<file path="src/rtl/multicycle_control.sv">
// multicycle_control
// Finite-state control sequencer for the multi-cycle RV32I core. It walks each
// instruction through FETCH, DECODE, EXEC and optionally MEM and WB, waiting
// on the memory ready handshake, and counts retired instructions.
//
// Optional feature: define MULTICYCLE_CONTROL_TRAP_EN to make an illegal
// opcode lock the sequencer in TRAP with illegal_instr set. When it is left
// undefined, illegal opcodes execute as a NOP that retires.
//
// Parameters
//   ALUOP_W  width of alu_op (>= 3, upper bits always 0)
//   CNT_W    width of the instret counter
//
// Ports
//   clk            core clock, rising edge
//   rst_n          asynchronous active-low reset
//   opcode         instr[6:0] from the IR, sampled in DECODE
//   br_taken       branch condition from the ALU, sampled in EXEC
//   mem_ready      memory completes the current access this cycle
//   state          current state (FETCH=0 .. TRAP=5)
//   mem_req        memory request, held until mem_ready
//   mem_we         store qualifier for mem_req
//   ir_write       load IR from memory read data
//   pc_write       update the PC
//   pc_sel         0 = PC+4, 1 = branch/jump target
//   alu_src        ALU operand B is the immediate
//   alu_op         ALU operation class
//   mem_to_reg     writeback data comes from memory
//   reg_write      register-file write enable
//   illegal_instr  sticky illegal-opcode flag
//   instret        retired-instruction count
module multicycle_control #(
    parameter int ALUOP_W = 3,
    parameter int CNT_W   = 32
) (
    input  logic               clk,
    input  logic               rst_n,
    input  logic [6:0]         opcode,
    input  logic               br_taken,
    input  logic               mem_ready,
    output logic [2:0]         state,
    output logic               mem_req,
    output logic               mem_we,
    output logic               ir_write,
    output logic               pc_write,
    output logic               pc_sel,
    output logic               alu_src,
    output logic [ALUOP_W-1:0] alu_op,
    output logic               mem_to_reg,
    output logic               reg_write,
    output logic               illegal_instr,
    output logic [CNT_W-1:0]   instret
);

    typedef enum logic [2:0] {
        S_FETCH  = 3'd0,
        S_DECODE = 3'd1,
        S_EXEC   = 3'd2,
        S_MEM    = 3'd3,
        S_WB     = 3'd4,
        S_TRAP   = 3'd5
    } state_t;

    typedef enum logic [2:0] {
        C_ILLEGAL = 3'd0,
        C_LUI     = 3'd1,
        C_JAL     = 3'd2,
        C_BRANCH  = 3'd3,
        C_LOAD    = 3'd4,
        C_STORE   = 3'd5,
        C_OPIMM   = 3'd6,
        C_OP      = 3'd7
    } class_t;

    state_t cur_state;
    state_t next_state;
    class_t instr_class;
    class_t decoded_class;
    logic   retire;

    assign state = cur_state;

    // Opcode to instruction class; only consulted while in DECODE.
    always_comb begin
        decoded_class = C_ILLEGAL;
        case (opcode)
            7'b0110111: decoded_class = C_LUI;
            7'b1101111: decoded_class = C_JAL;
            7'b1100011: decoded_class = C_BRANCH;
            7'b0000011: decoded_class = C_LOAD;
            7'b0100011: decoded_class = C_STORE;
            7'b0010011: decoded_class = C_OPIMM;
            7'b0110011: decoded_class = C_OP;
            default:    decoded_class = C_ILLEGAL;
        endcase
    end

    // State, latched class and retire counter. The class is captured on the
    // edge leaving DECODE so the IR may change underneath later states.
    always_ff @(posedge clk or negedge rst_n) begin
        if (!rst_n) begin
            cur_state   <= S_FETCH;
            instr_class <= C_ILLEGAL;
            instret     <= '0;
        end else begin
            cur_state <= next_state;
            if (cur_state == S_DECODE) begin
                instr_class <= decoded_class;
            end
            if (retire) begin
                instret <= instret + {{(CNT_W-1){1'b0}}, 1'b1};
            end
        end
    end

    // Next state and control outputs. Everything is qualified by rst_n so
    // the enables drop the instant reset asserts, even mid-access, and the
    // first fetch request appears as soon as reset is released.
    always_comb begin
        next_state    = cur_state;
        retire        = 1'b0;
        mem_req       = 1'b0;
        mem_we        = 1'b0;
        ir_write      = 1'b0;
        pc_write      = 1'b0;
        pc_sel        = 1'b0;
        alu_src       = 1'b0;
        alu_op        = '0;
        mem_to_reg    = 1'b0;
        reg_write     = 1'b0;
        illegal_instr = 1'b0;
        if (rst_n) begin
            case (cur_state)
                S_FETCH: begin
                    mem_req = 1'b1;
                    if (mem_ready) begin
                        ir_write   = 1'b1;
                        pc_write   = 1'b1;
                        next_state = S_DECODE;
                    end
                end
                S_DECODE: begin
`ifdef MULTICYCLE_CONTROL_TRAP_EN
                    next_state = (decoded_class == C_ILLEGAL) ? S_TRAP : S_EXEC;
`else
                    next_state = S_EXEC;
`endif
                end
                S_EXEC: begin
                    case (instr_class)
                        C_LUI: begin
                            alu_src    = 1'b1;
                            alu_op[2:0] = 3'b000;
                            next_state = S_WB;
                        end
                        C_OPIMM: begin
                            alu_src    = 1'b1;
                            alu_op[2:0] = 3'b100;
                            next_state = S_WB;
                        end
                        C_OP: begin
                            alu_op[2:0] = 3'b101;
                            next_state = S_WB;
                        end
                        C_LOAD: begin
                            alu_src    = 1'b1;
                            alu_op[2:0] = 3'b010;
                            next_state = S_MEM;
                        end
                        C_STORE: begin
                            alu_src    = 1'b1;
                            alu_op[2:0] = 3'b011;
                            next_state = S_MEM;
                        end
                        C_BRANCH: begin
                            alu_op[2:0] = 3'b001;
                            pc_write   = br_taken;
                            pc_sel     = 1'b1;
                            retire     = 1'b1;
                            next_state = S_FETCH;
                        end
                        C_JAL: begin
                            alu_src    = 1'b1;
                            pc_write   = 1'b1;
                            pc_sel     = 1'b1;
                            reg_write  = 1'b1;
                            retire     = 1'b1;
                            next_state = S_FETCH;
                        end
                        default: begin
                            // Illegal opcode executed as a NOP.
                            retire     = 1'b1;
                            next_state = S_FETCH;
                        end
                    endcase
                end
                S_MEM: begin
                    mem_req = 1'b1;
                    mem_we  = (instr_class == C_STORE);
                    if (mem_ready) begin
                        if (instr_class == C_STORE) begin
                            retire     = 1'b1;
                            next_state = S_FETCH;
                        end else begin
                            next_state = S_WB;
                        end
                    end
                end
                S_WB: begin
                    reg_write  = 1'b1;
                    mem_to_reg = (instr_class == C_LOAD);
                    retire     = 1'b1;
                    next_state = S_FETCH;
                end
`ifdef MULTICYCLE_CONTROL_TRAP_EN
                S_TRAP: begin
                    illegal_instr = 1'b1;
                    next_state    = S_TRAP;
                end
`endif
                default: begin
                    next_state = S_FETCH;
                end
            endcase
        end
    end

endmodule

</file>
<file path="config.mk">
export PLATFORM = asap7
export DESIGN_NAME = multicycle_control
export DESIGN_NICKNAME = d
export VERILOG_FILES = /design/src/rtl/multicycle_control.sv
export SDC_FILE = /design/constraint.sdc
export NUM_CORES = 1
export LEC_CHECK = 0
export ABC_AREA = 1
export BUFFER_PORTS_ARGS = -buffer_cell BUFx2_ASAP7_75t_R
export CAP_MARGIN = 10
export CORE_MARGIN = 1.2
export CORE_UTILIZATION = 50
export CORNER = WC
export CTS_CLUSTER_DIAMETER = 40
export DETAILED_ROUTE_END_ITERATION = 10
export PLACE_DENSITY_LB_ADDON = 0.3
export SLEW_MARGIN = 0
export SYNTH_ARGS = -nofsm -noshare
export SYNTH_HDL_FRONTEND = slang
export SYNTH_SLANG_ARGS = --single-unit
export TNS_END_PERCENT = 100
</file>
<file path="constraint.sdc">
# times in ps, capacitances in fF
create_clock -name clk -period 575 [get_ports clk]
set_clock_uncertainty 5 [all_clocks]
set_input_delay 57.5 -clock clk [delete_from_list [all_inputs] [get_ports clk]]
set_output_delay 57.5 -clock clk [all_outputs]
set_load 1 [all_outputs]
</file>
; Word-level counts from Yosys, hierarchy flattened
; Cells that the tools add are included.
; Widths: inputs -> output; s select.
[op_classes]
addsub = 1
eq_ne = 20
mux = 35
reduce_logical = 8
[ops]
columns = operator, n
row1 = $add 32x1->32 const B, 1
row2 = $mux 1, 22
row3 = $eq 7x6->1 const B, 3
row4 = $pmux 3 s7, 1
row5 = $eq 3x3->1 const B, 5
row6 = $mux 3, 5
row7 = $pmux 3 s5, 1
row8 = $eq 7x7->1 const B, 2
row9 = $eq 3x2->1 const B, 4
row10 = $pmux 3 s4, 1
row11 = $reduce_or 5->1, 2
row12 = $eq 7x2->1 const B, 1
row13 = $eq 7x5->1 const B, 1
row14 = $eq 3x1->1 const B, 2
row15 = $pmux 1 s2, 3
row16 = $pmux 3 s2, 1
row17 = $reduce_or 2->1, 3
row18 = $ne 2x2->1 const B, 2
row19 = $logic_not 3->1, 1
row20 = $pmux 1 s3, 1
row21 = $reduce_and 3->1, 1
row22 = $reduce_or 3->1, 1
[word_totals]
regBits = 38

; Depth between registers and ports, before layout
; Gate-level depths: netlist (run 1).
[logic_depth]
depth_word = 5
ltp_mapped = 9

; Worst setup path before layout (run 1)
; OpenSTA, ideal clock, no wires.
[synth_timing]
path_kind = register to register
startpoint = reg cur_state[2], in the netlist state[2]
endpoint = reg instret[21]
t_arrival_ps = 385.0
required_time_ps = 534.1
path_slack_ps = 149.1
path_stages_with_launch = 8
synth_period_minus_slack_ps = 425.9
path_cell_list = DFFASRHQNx1 AND2x4 NAND2x2 OAI21x1 OAI21x1 BUFx6f OAI21x1 NAND2x2
[synth_via]
elab_chain_cells = 3
[synth_rtl]
columns = element, line
row1 = from (decl), 75  ; state_t cur_state;
row2 = from (signal assigned), 106  ; cur_state <= next_state;
row3 = $eq 3x3->1 / $eq 3x2->1 (equally long branches), 133  ; case (cur_state)
row4 = $pmux 1 s3 *, 133
row5 = $mux 1 *, 132  ; if (rst_n) begin
row6 = to (signal assigned), 111  ; instret <= instret + {{(CNT_W-1){1'b0}}, 1'b1};
row7 = to (decl), 52  ; output logic [CNT_W-1:0] instret
; Mark *: on every way between the ends. The rest lies on a longest branch, timed or not.
; A chain may end at the register's enable or synchronous reset.

; Final worst setup path (run 1)
[layout_timing]
startpoint = reg cur_state[2], in the netlist state[2]
endpoint = out alu_op[0]
[layout_via]
elab_chain_cells = 3
[layout_rtl]
columns = element, line
row1 = $eq 3x2->1, 133
row2 = $mux 3, 133
row3 = $mux 3, 132
row4 = to (decl), 48  ; output logic [ALUOP_W-1:0] alu_op,
; No other way between the ends.

==> metrics, run 1 <==
Tot GR Track Use 0.0740; Fin. Hold Viols 0; Slowest cell on crit path DFFASRHQNx1; Placer Congestion between 0.5 and 0.6; Post-Place Cells 540; Iter 0 DRT Violations 73; input/output buffers 56; Clock power frac 0.152; Required @ worst endpoint roughly 500 ps; CTS Buf Count 5; GR peak layer M2; die span in y 12.2 um; setup violators final 0; Fin Hold WS between 20 and 25 ps; first-pass GRT wire length between 1000 and 1500 um; Synth Warn # 1; r2r startpoint state[1]; grt M2 use 0.160; CTS tree done; fin crit share 0.909; Crit path arrival time roughly 460 ps; top-count cell post-synth NAND2x1; leak pwr around 570 nW; core area 91.9 um2; vias in the first global route between 3,000 and 4,000; CP most frequent cell NOR2x1; min Tclk post-route 522 ps; top post-synthesis cells by area DFFASRHQNx1, NAND2x1, NOR2x1, OAI21x1, NAND3x1; dominant synthesized flop cell DFFASRHQNx1; post-DR vias/cell roughly 6.1; hpwl dp about 700 um; global route overflow 0; part of the power in registers 0.354; register area share after synthesis 0.301; TNS Setup 0 ps; cell family with most CP delay flip-flops; worst-path fanout max 5; Largest stage delay, worst path 148 ps; crit path from state[2]; Synth Register Bits 38; Max Cap Viol 0; largest net degree at the start of global routing 47; Synth Area per Inst ~0.12 um2; Layout Nets 490; grt M4 use 0.0253; Longest Clk Path Bufs 2; WL final roughly 870 um; Routed wire per std cell between 1.5 and 2 um; worst reg-to-reg path cell count 6; RSZ-0062 raised after global routing no; Die ar. approximately 150 um2; Worst-path clk slew between 50 and 60 ps; reg-to-reg slack, setup between 90 and 100 ps; combinational fraction of design power 0.494; Routed Antenna Nets 0; final std cells w/o fill roughly 550; crit path buf inv count 2; total number of H-tree levels 2; clock tree root buffer cell BUFx2; Commonest cells post-synth NAND2x1, NOR2x1, INVx1; crit end category output port; clock latency on the worst-skew pair approximately 80 ps; clock sinks 38; # rows 35; Least-Margin Pin Slew approximately 220 ps; async set or reset register ratio after synthesis 1.00; Max Slew Vio Count 0; # resized after CTS 0; kind of critical path register to output port; Synth cell types 33; share of cells above drive strength 1 0.253; hold crit path type input pin to asynchronous set/reset pin; M3 usage 0.154; Remaining DRCs 0; Cell Chain, Critical Path AND2x4 -> NAND2x2 -> NOR2x1 -> INVx1 -> AO21x1 -> NOR2x1 -> BUFx2; Pwr per Cell Area just under 4000 nW/um2; Yosys top cell area share 0.301; Int Power 0.000111 W; Die X 12.2 um; Switching Fraction 0.471; drt pass-1 iters 2; Synth area leader DFFASRHQNx1; fmax about 1900 MHz; slew margin rel. 0.307; via count about 3,300; io pins 58; peak supply drop ~0.0012 V; number of antenna diodes 0; switching power between 0.00009 and 0.0001 W; status completed; Initial Utilization 0.521; Area growth syn-to-layout 14.6%; Cell Area, Synth 47.9 um2; CP Capture Point alu_op[0]; Syn Inst Count a little under 400; r2r endpoint instret[5]; Crit path depth 7; Startpoint Class register
worst register-to-register path: cells and delay by family (launching register included):
family | cells | stage delay (ps)
buf+inv | 1 | 56
flops | 1 | 163
compound gates | 1 | 25
simple gates | 4 | 206
stage by stage:
| step | setup WS, ps | utilization | power (W) | cell area, um2 |
|---|---|---|---|---|
| global route | 27.6 | 0.598 | 0.000221 | 54.9 |
| floorplan | 149 | - | 0.000171 | 49.5 |
| detailed placement | 117 | 0.589 | 0.000181 | 54.1 |
| global placement | 125 | 0.589 | 0.000179 | 54.1 |
| CTS | 51.7 | 0.597 | 0.000212 | 54.8 |
| finish | 52.6 | 0.598 | 0.000211 | 54.9 |
layer usage:
layer / wire length (um) / vias up / share of wire
M3: 443 / 156 / 0.51
M4: 77 / 38 / 0.089
M7: 0 / - / 0
M1: - / 1331 / -
M2: 317 / 1819 / 0.37
M6: 0 / 0 / 0
M5: 28 / 0 / 0.032
sequential cells by signal (all words and copies together), names as in the netlist:
name,cells
instret,32
instr_class,3
state,3
power by group through the flow:
| stage | clock (W) | sequential (W) | combinational [W] |
|---|---|---|---|
| after global placement | 0 | 0.0000757 | 0.000104 |
| after global routing | 0.0000348 | 0.0000759 | 0.000110 |
| final | 0.0000320 | 0.0000748 | 0.000104 |
| after floorplan | 0 | 0.0000676 | 0.000104 |
| after detailed placement | 0 | 0.0000760 | 0.000105 |
| after CTS | 0.0000328 | 0.0000747 | 0.000105 |
cell type report:
class	count	area, um2
tap	70	2.04
clock inverter	1	0.0729
timing repair buffer	61	4.58
fill	552	37.0
tie	39	1.71
sequential	38	14.4
multi-input combinational	267	28.3
inverter	67	3.21
clock buffer	6	0.539
worst min-delay path by stage:
stage	startpoint	endpoint	cells past startpoint
CTS	opcode[6]	instr_class[1]	3
global route	opcode[4]	instr_class[1]	4
finish	rst_n	instret[28]	2
floorplan	rst_n	instr_class[0]	0
global placement	instret[8]	instret[8]	1
detailed placement	instret[8]	instret[8]	1
placed cells by master, fill, tap and decap left out:
cell and n:
AND2x2 5, AND2x4 1, AND3x1 16, AND3x2 2
AND3x4 1, AND4x1 3, AND4x2 1, AO21x1 8
AO22x1 1, AOI21x1 7, BUFx2 63, BUFx3 1
BUFx5 1, BUFx6f 1, BUFx8 1, DFFASRHQNx1 38
INVx1 57, INVx2 7, INVx3 2, INVx6 2
NAND2x1 67, NAND2x2 13, NAND3x1 19, NOR2x1 63
NOR2x2 2, NOR3x1 2, OA21x2 5, OAI21x1 36
OAI22x1 1, OR2x2 1, OR3x1 1, TIEHIx1 38
TIELOx1 1, XOR2x2 12
cell families (layout without fill, tap and decap cells):
family,Yosys count,after routing,synth area share
simple gates,197,197,0.416
other cells,2,39,0.00183
buf+inv,81,135,0.106
flops,38,38,0.301
compound gates,58,58,0.136
xor+xnor,12,12,0.0402
repair_timing:
item	4_1_cts	5_1_grt
hold endpoints to repair	1	1
hold buffers	1	1
setup buffers	0	0
Note: power is estimated with default switching activity, not from simulation.
==> inputs of run 2 (changes only) <==
==> constraint.sdc (replaced) <==
# times in ps, capacitances in fF
create_clock -name clk -period 630 [get_ports clk]
set_clock_uncertainty 5 [all_clocks]
set_input_delay 63 -clock clk [delete_from_list [all_inputs] [get_ports clk]]
set_output_delay 63 -clock clk [all_outputs]
set_load 1 [all_outputs]
==> metrics, run 2 (synthesis gave the netlist of run 1 again) <==
kind of critical path register to output port; total number of H-tree levels 2; Slowest cell on crit path DFFASRHQNx1; first-pass GRT wire length between 1000 and 1500 um; fmax approximately 1900 MHz; M3 wire length around 440 um; Tot GR Track Use 0.0723; Die X around 12 um; Pwr per Cell Area about 3500 nW/um2; io pins 58; Worst-path clk slew approximately 53 ps; RSZ-0062 raised after global routing no; Reg with most FFs instret; Required @ worst endpoint between 500 and 600 ps; cell family with most CP delay flip-flops; Die ar. 149 um2; crit end category output port; most common cell after layout, fill and taps aside NAND2x1; Initial Utilization 0.521; most frequent cells in the layout NAND2x1, NOR2x1, BUFx2, INVx1; clock latency on the worst-skew pair around 80 ps; vias in the first global route around 3,300; Placer Congestion approximately 0.52; peak supply drop roughly 0.0013 V; crit path buf inv count 2; CTS Buf Count 5; M4 WL roughly 73 um; # resized after CTS 0; via count 3,321; TNS Setup 0 ps; post-DR vias/cell about 6.0; die span in y 12.2 um; Largest stage delay, worst path roughly 150 ps; slew margin rel. 0.487; fin crit share 0.836; Cell Chain, Critical Path AND2x4 -> NAND2x2 -> NOR2x1 -> INVx1 -> AO21x1 -> NOR2x1 -> BUFx2; Area growth syn-to-layout 14.6%; Least-Margin Pin Slew 164 ps; Remaining DRCs 0; Fin. Hold Viols 0; Max Cap Viol 0; Longest Clk Path Bufs 2; wl on M2 319 um; max FFs per register 32; clock tree root buffer cell BUFx2; Layout Nets a little under 500; largest net degree at the start of global routing 38; Iter 0 DRT Violations 78; Crit path arrival time around 460 ps; input/output buffers 56; leak pwr 574 nW; hold crit path type input pin to register; global route overflow 0; clock sinks 38; total power a little under 0.0002 W; Routed wire per std cell 1.56 um; WL final roughly 860 um; # rows 35; setup violators final 0; Max Slew Vio Count 0; Fillers approximately 550; CP most frequent cell NOR2x1; hpwl dp 696 um; worst-path fanout max 5; core area just over 90 um2; CTS tree done; min Tclk post-route between 500 and 600 ps; Routed Antenna Nets 0; share of cells above drive strength 1 0.253; status completed; Startpoint Class register; drt pass-1 iters 4; number of antenna diodes 0
[run 2: changes by cell type in the layout (fill, tap and decap cells not counted)]
cell,change
BUFx6f,-1
BUFx5,+1
[run 2: worst reg2reg max path, delay by kind of cell (launching register included)]
kind / cells / stage delay (ps)
AND/OR/NAND/NOR: 4 / 204
flip-flops: 1 / 163
buffers and inverters: 1 / 79
AO/OA/AOI/OAI: 1 / 22
[run 2: worst paths after layout]
kind	start	endpoint	slack, ps	depth (start not counted)
worst max-delay path	state[2]	alu_op[0]	103	7
worst min register to register	instret[8]	instret[8]	91	1
max in group asynchronous	rst_n	instret[0]	466	3
worst min-delay path	opcode[6]	instr_class[1]	9	3
worst max register to register	state[1]	instret[5]	132	6
min in group asynchronous	rst_n	instret[18]	14	2
[run 2: stage by stage]
step	util	instances	area [um2]	hold WS, ps	setup slack (ps)
final	0.597	549	54.9	9.22	103
after global routing	0.597	549	54.9	1.36	78.3
after CTS	0.597	548	54.8	1.30	99.1
after detailed placement	0.589	540	54.1	91.8	146
after global placement	0.589	540	54.1	92.5	158
after floorplan	-	425	49.5	29.8	204
[run 2: where the power goes]
part / switching, W / internal (W) / leakage [nW]
combinational: 0.0000544 / 0.0000397 / 491
sequential: 0.0000179 / 0.0000502 / 73.6
clock: 0.0000183 / 0.0000111 / 9.08
[run 2: cell type report]
cell class	instances	area, um2	share of cell area
multi-input combinational	267	28.3	0.517
tap	70	2.04	0.0372
tie	39	1.71	0.0311
inverter	67	3.21	0.0585
sequential	38	14.4	0.263
clock inverter	1	0.0729	0.00133
timing repair buffer	61	4.55	0.0829
clock buffer	6	0.539	0.00983
[run 2: repair_timing]
action | in CTS | in global routing
hold buffers | 1 | 1
hold endpoints to repair | 19 | 1
setup buffers | 0 | 0
endpoints found under the setup margin | 0 | 0
[run 2: per-layer routing]
metal | part of all wire | vias to the layer above | GRT usage
M3 | 0.51 | 147 | 0.154
M2 | 0.37 | 1806 | 0.153
M1 | - | 1331 | -
M5 | 0.034 | 0 | 0.0186
M4 | 0.085 | 37 | 0.0247
M7 | 0 | - | 0
M6 | 0 | 0 | 0
==> inputs of run 3 (changes only) <==
==> constraint.sdc (replaced) <==
# times in ps, capacitances in fF
create_clock -name clk -period 430 [get_ports clk]
set_clock_uncertainty 5 [all_clocks]
set_input_delay 43 -clock clk [delete_from_list [all_inputs] [get_ports clk]]
set_output_delay 43 -clock clk [all_outputs]
set_load 1 [all_outputs]
==> metrics, run 3 (synthesis gave the netlist of run 1 again) <==
die span in y approximately 12 um; setup violators final 3; CTS Buf Count 5; post-DR vias/cell 5.97; Worst-path clk slew ~52 ps; Initial Utilization 0.521; # rows 35; worst-path fanout max 4; CTS tree done; Largest stage delay, worst path between 100 and 150 ps; most common cell after layout, fill and taps aside BUFx2; hpwl dp about 730 um; status complete, but fails checks; kind of critical path register to output port; input/output buffers 56; Cell Chain, Critical Path BUFx6f -> INVx6 -> NAND2x2 -> NOR2x1 -> INVx1 -> AO21x1 -> OAI22x1 -> BUFx3; total power approximately 0.00032 W; max FFs per register 32; dpl cell area ~55 um2; min Tclk post-route roughly 430 ps; Fin Hold WS 11.4 ps; Placer Congestion around 0.56; WL final a little over 900 um; clock latency on the worst-skew pair between 70 and 80 ps; leak pwr between 600 and 700 nW; Layout Nets 530; via count approximately 3,500; Tot GR Track Use 0.0766; Die ar. 149 um2; Crit path arrival time a little under 400 ps; Iter 0 DRT Violations 67; Remaining DRCs 0; Required @ worst endpoint 382 ps; share of cells above drive strength 1 0.322; Longest Clk Path Bufs 2; final core occ 0.639; slew margin rel. 0.318; fin crit share 1.01; Max Slew Vio Count 0; largest net degree at the start of global routing 33; Reg with most FFs instret; Slowest cell on crit path DFFASRHQNx1; drt pass-1 iters 3; vias in the first global route ~3,400; fin area between 50 and 60 um2; total number of H-tree levels 2; number of antenna diodes 0; core area between 90 and 100 um2; first-pass GRT wire length roughly 1500 um; Die X between 10 and 15 um; reg-to-reg slack, setup 3 ps; Fin. Hold Viols 0; Least-Margin Pin Slew between 200 and 250 ps; Pwr per Cell Area roughly 5500 nW/um2; clock sinks 38; most frequent cells in the layout BUFx2, NAND2x1, NOR2x1, INVx1; TNS Setup -10.8 ps; RSZ-0062 raised after global routing yes; peak supply drop between 0.0015 and 0.002 V; clock tree root buffer cell BUFx2; io pins 58; Routed wire per std cell around 1.6 um; Area growth syn-to-layout 22.5%; r2r startpoint state[0]; global route overflow 0; crit end category output port; Routed Antenna Nets 0; crit path from state[1]; Max Cap Viol 0; setup slack after layout -4.31 ps; fmax ~2300 MHz; hold crit path type input pin to asynchronous set/reset pin; failing checks negative setup slack; Startpoint Class register
==> run 3: cell count changes in the layout (fill, tap and decap cells not counted), sizes merged <==
cell  previous run  this run
BUF             67       108
INV             68        67
==> run 3: per-stage QoR <==
| stage | instances | worst slack, ps |
|---|---|---|
| floorplan | 425 | 4.06 |
| global placement | 557 | 15.4 |
| detailed placement | 557 | 7.20 |
| CTS | 578 | -12.3 |
| global route | 589 | -23.9 |
| finish | 589 | -4.31 |
==> run 3: cell type report <==
type	instances	area, um2
Sequential cell	38	14.4
Clock buffer	7	0.510
Fill cell	527	33.2
Timing Repair Buffer	101	7.98
Tie cell	39	1.71
Tap cell	70	2.04
Inverter	67	3.22
Multi-Input combinational cell	267	28.8
==> run 3: worst max-delay path, delay by kind of cell (launching register included) <==
family / cells / cell delay, ps
buffers and inverters: 4 / 103
AND/OR/NAND/NOR: 2 / 35
AO/OA/AOI/OAI: 2 / 66
flip-flops: 1 / 102
==> run 3: worst paths after layout <==
kind,endpoint,depth (start not counted)
setup / recovery,alu_src,8
hold / removal,state[2],4
setup reg to reg,instret[11],8
hold reg to reg,instret[6],1
max in group asynchronous,instret[5],5
min in group clk,instr_class[1],4
==> run 3: repair_timing <==
item	4_1_cts	5_1_grt
endpoints found under the hold margin	7	0
setup buffers	9	10
endpoints found under the setup margin	6	29
hold buffers	5	0
pin swaps	2	6
resized for setup	7	15
cloned	0	1
==> run 3: where the power goes <==
part	internal, W	switching [W]
registers	0.0000735	0.0000142
clock network	0.0000128	0.0000263
logic	0.0000879	0.000106
total	0.000174	0.000146
==> run 3: layer usage <==
metal	wire length [um]	up-vias	GRT usage	share of wire
M1	-	1410	-	-
M2	349	1909	0.171	0.38
M3	463	157	0.157	0.50
M4	79	40	0.0255	0.085
M5	31	0	0.0186	0.034
M6	0	0	0	0
M7	0	-	0	0
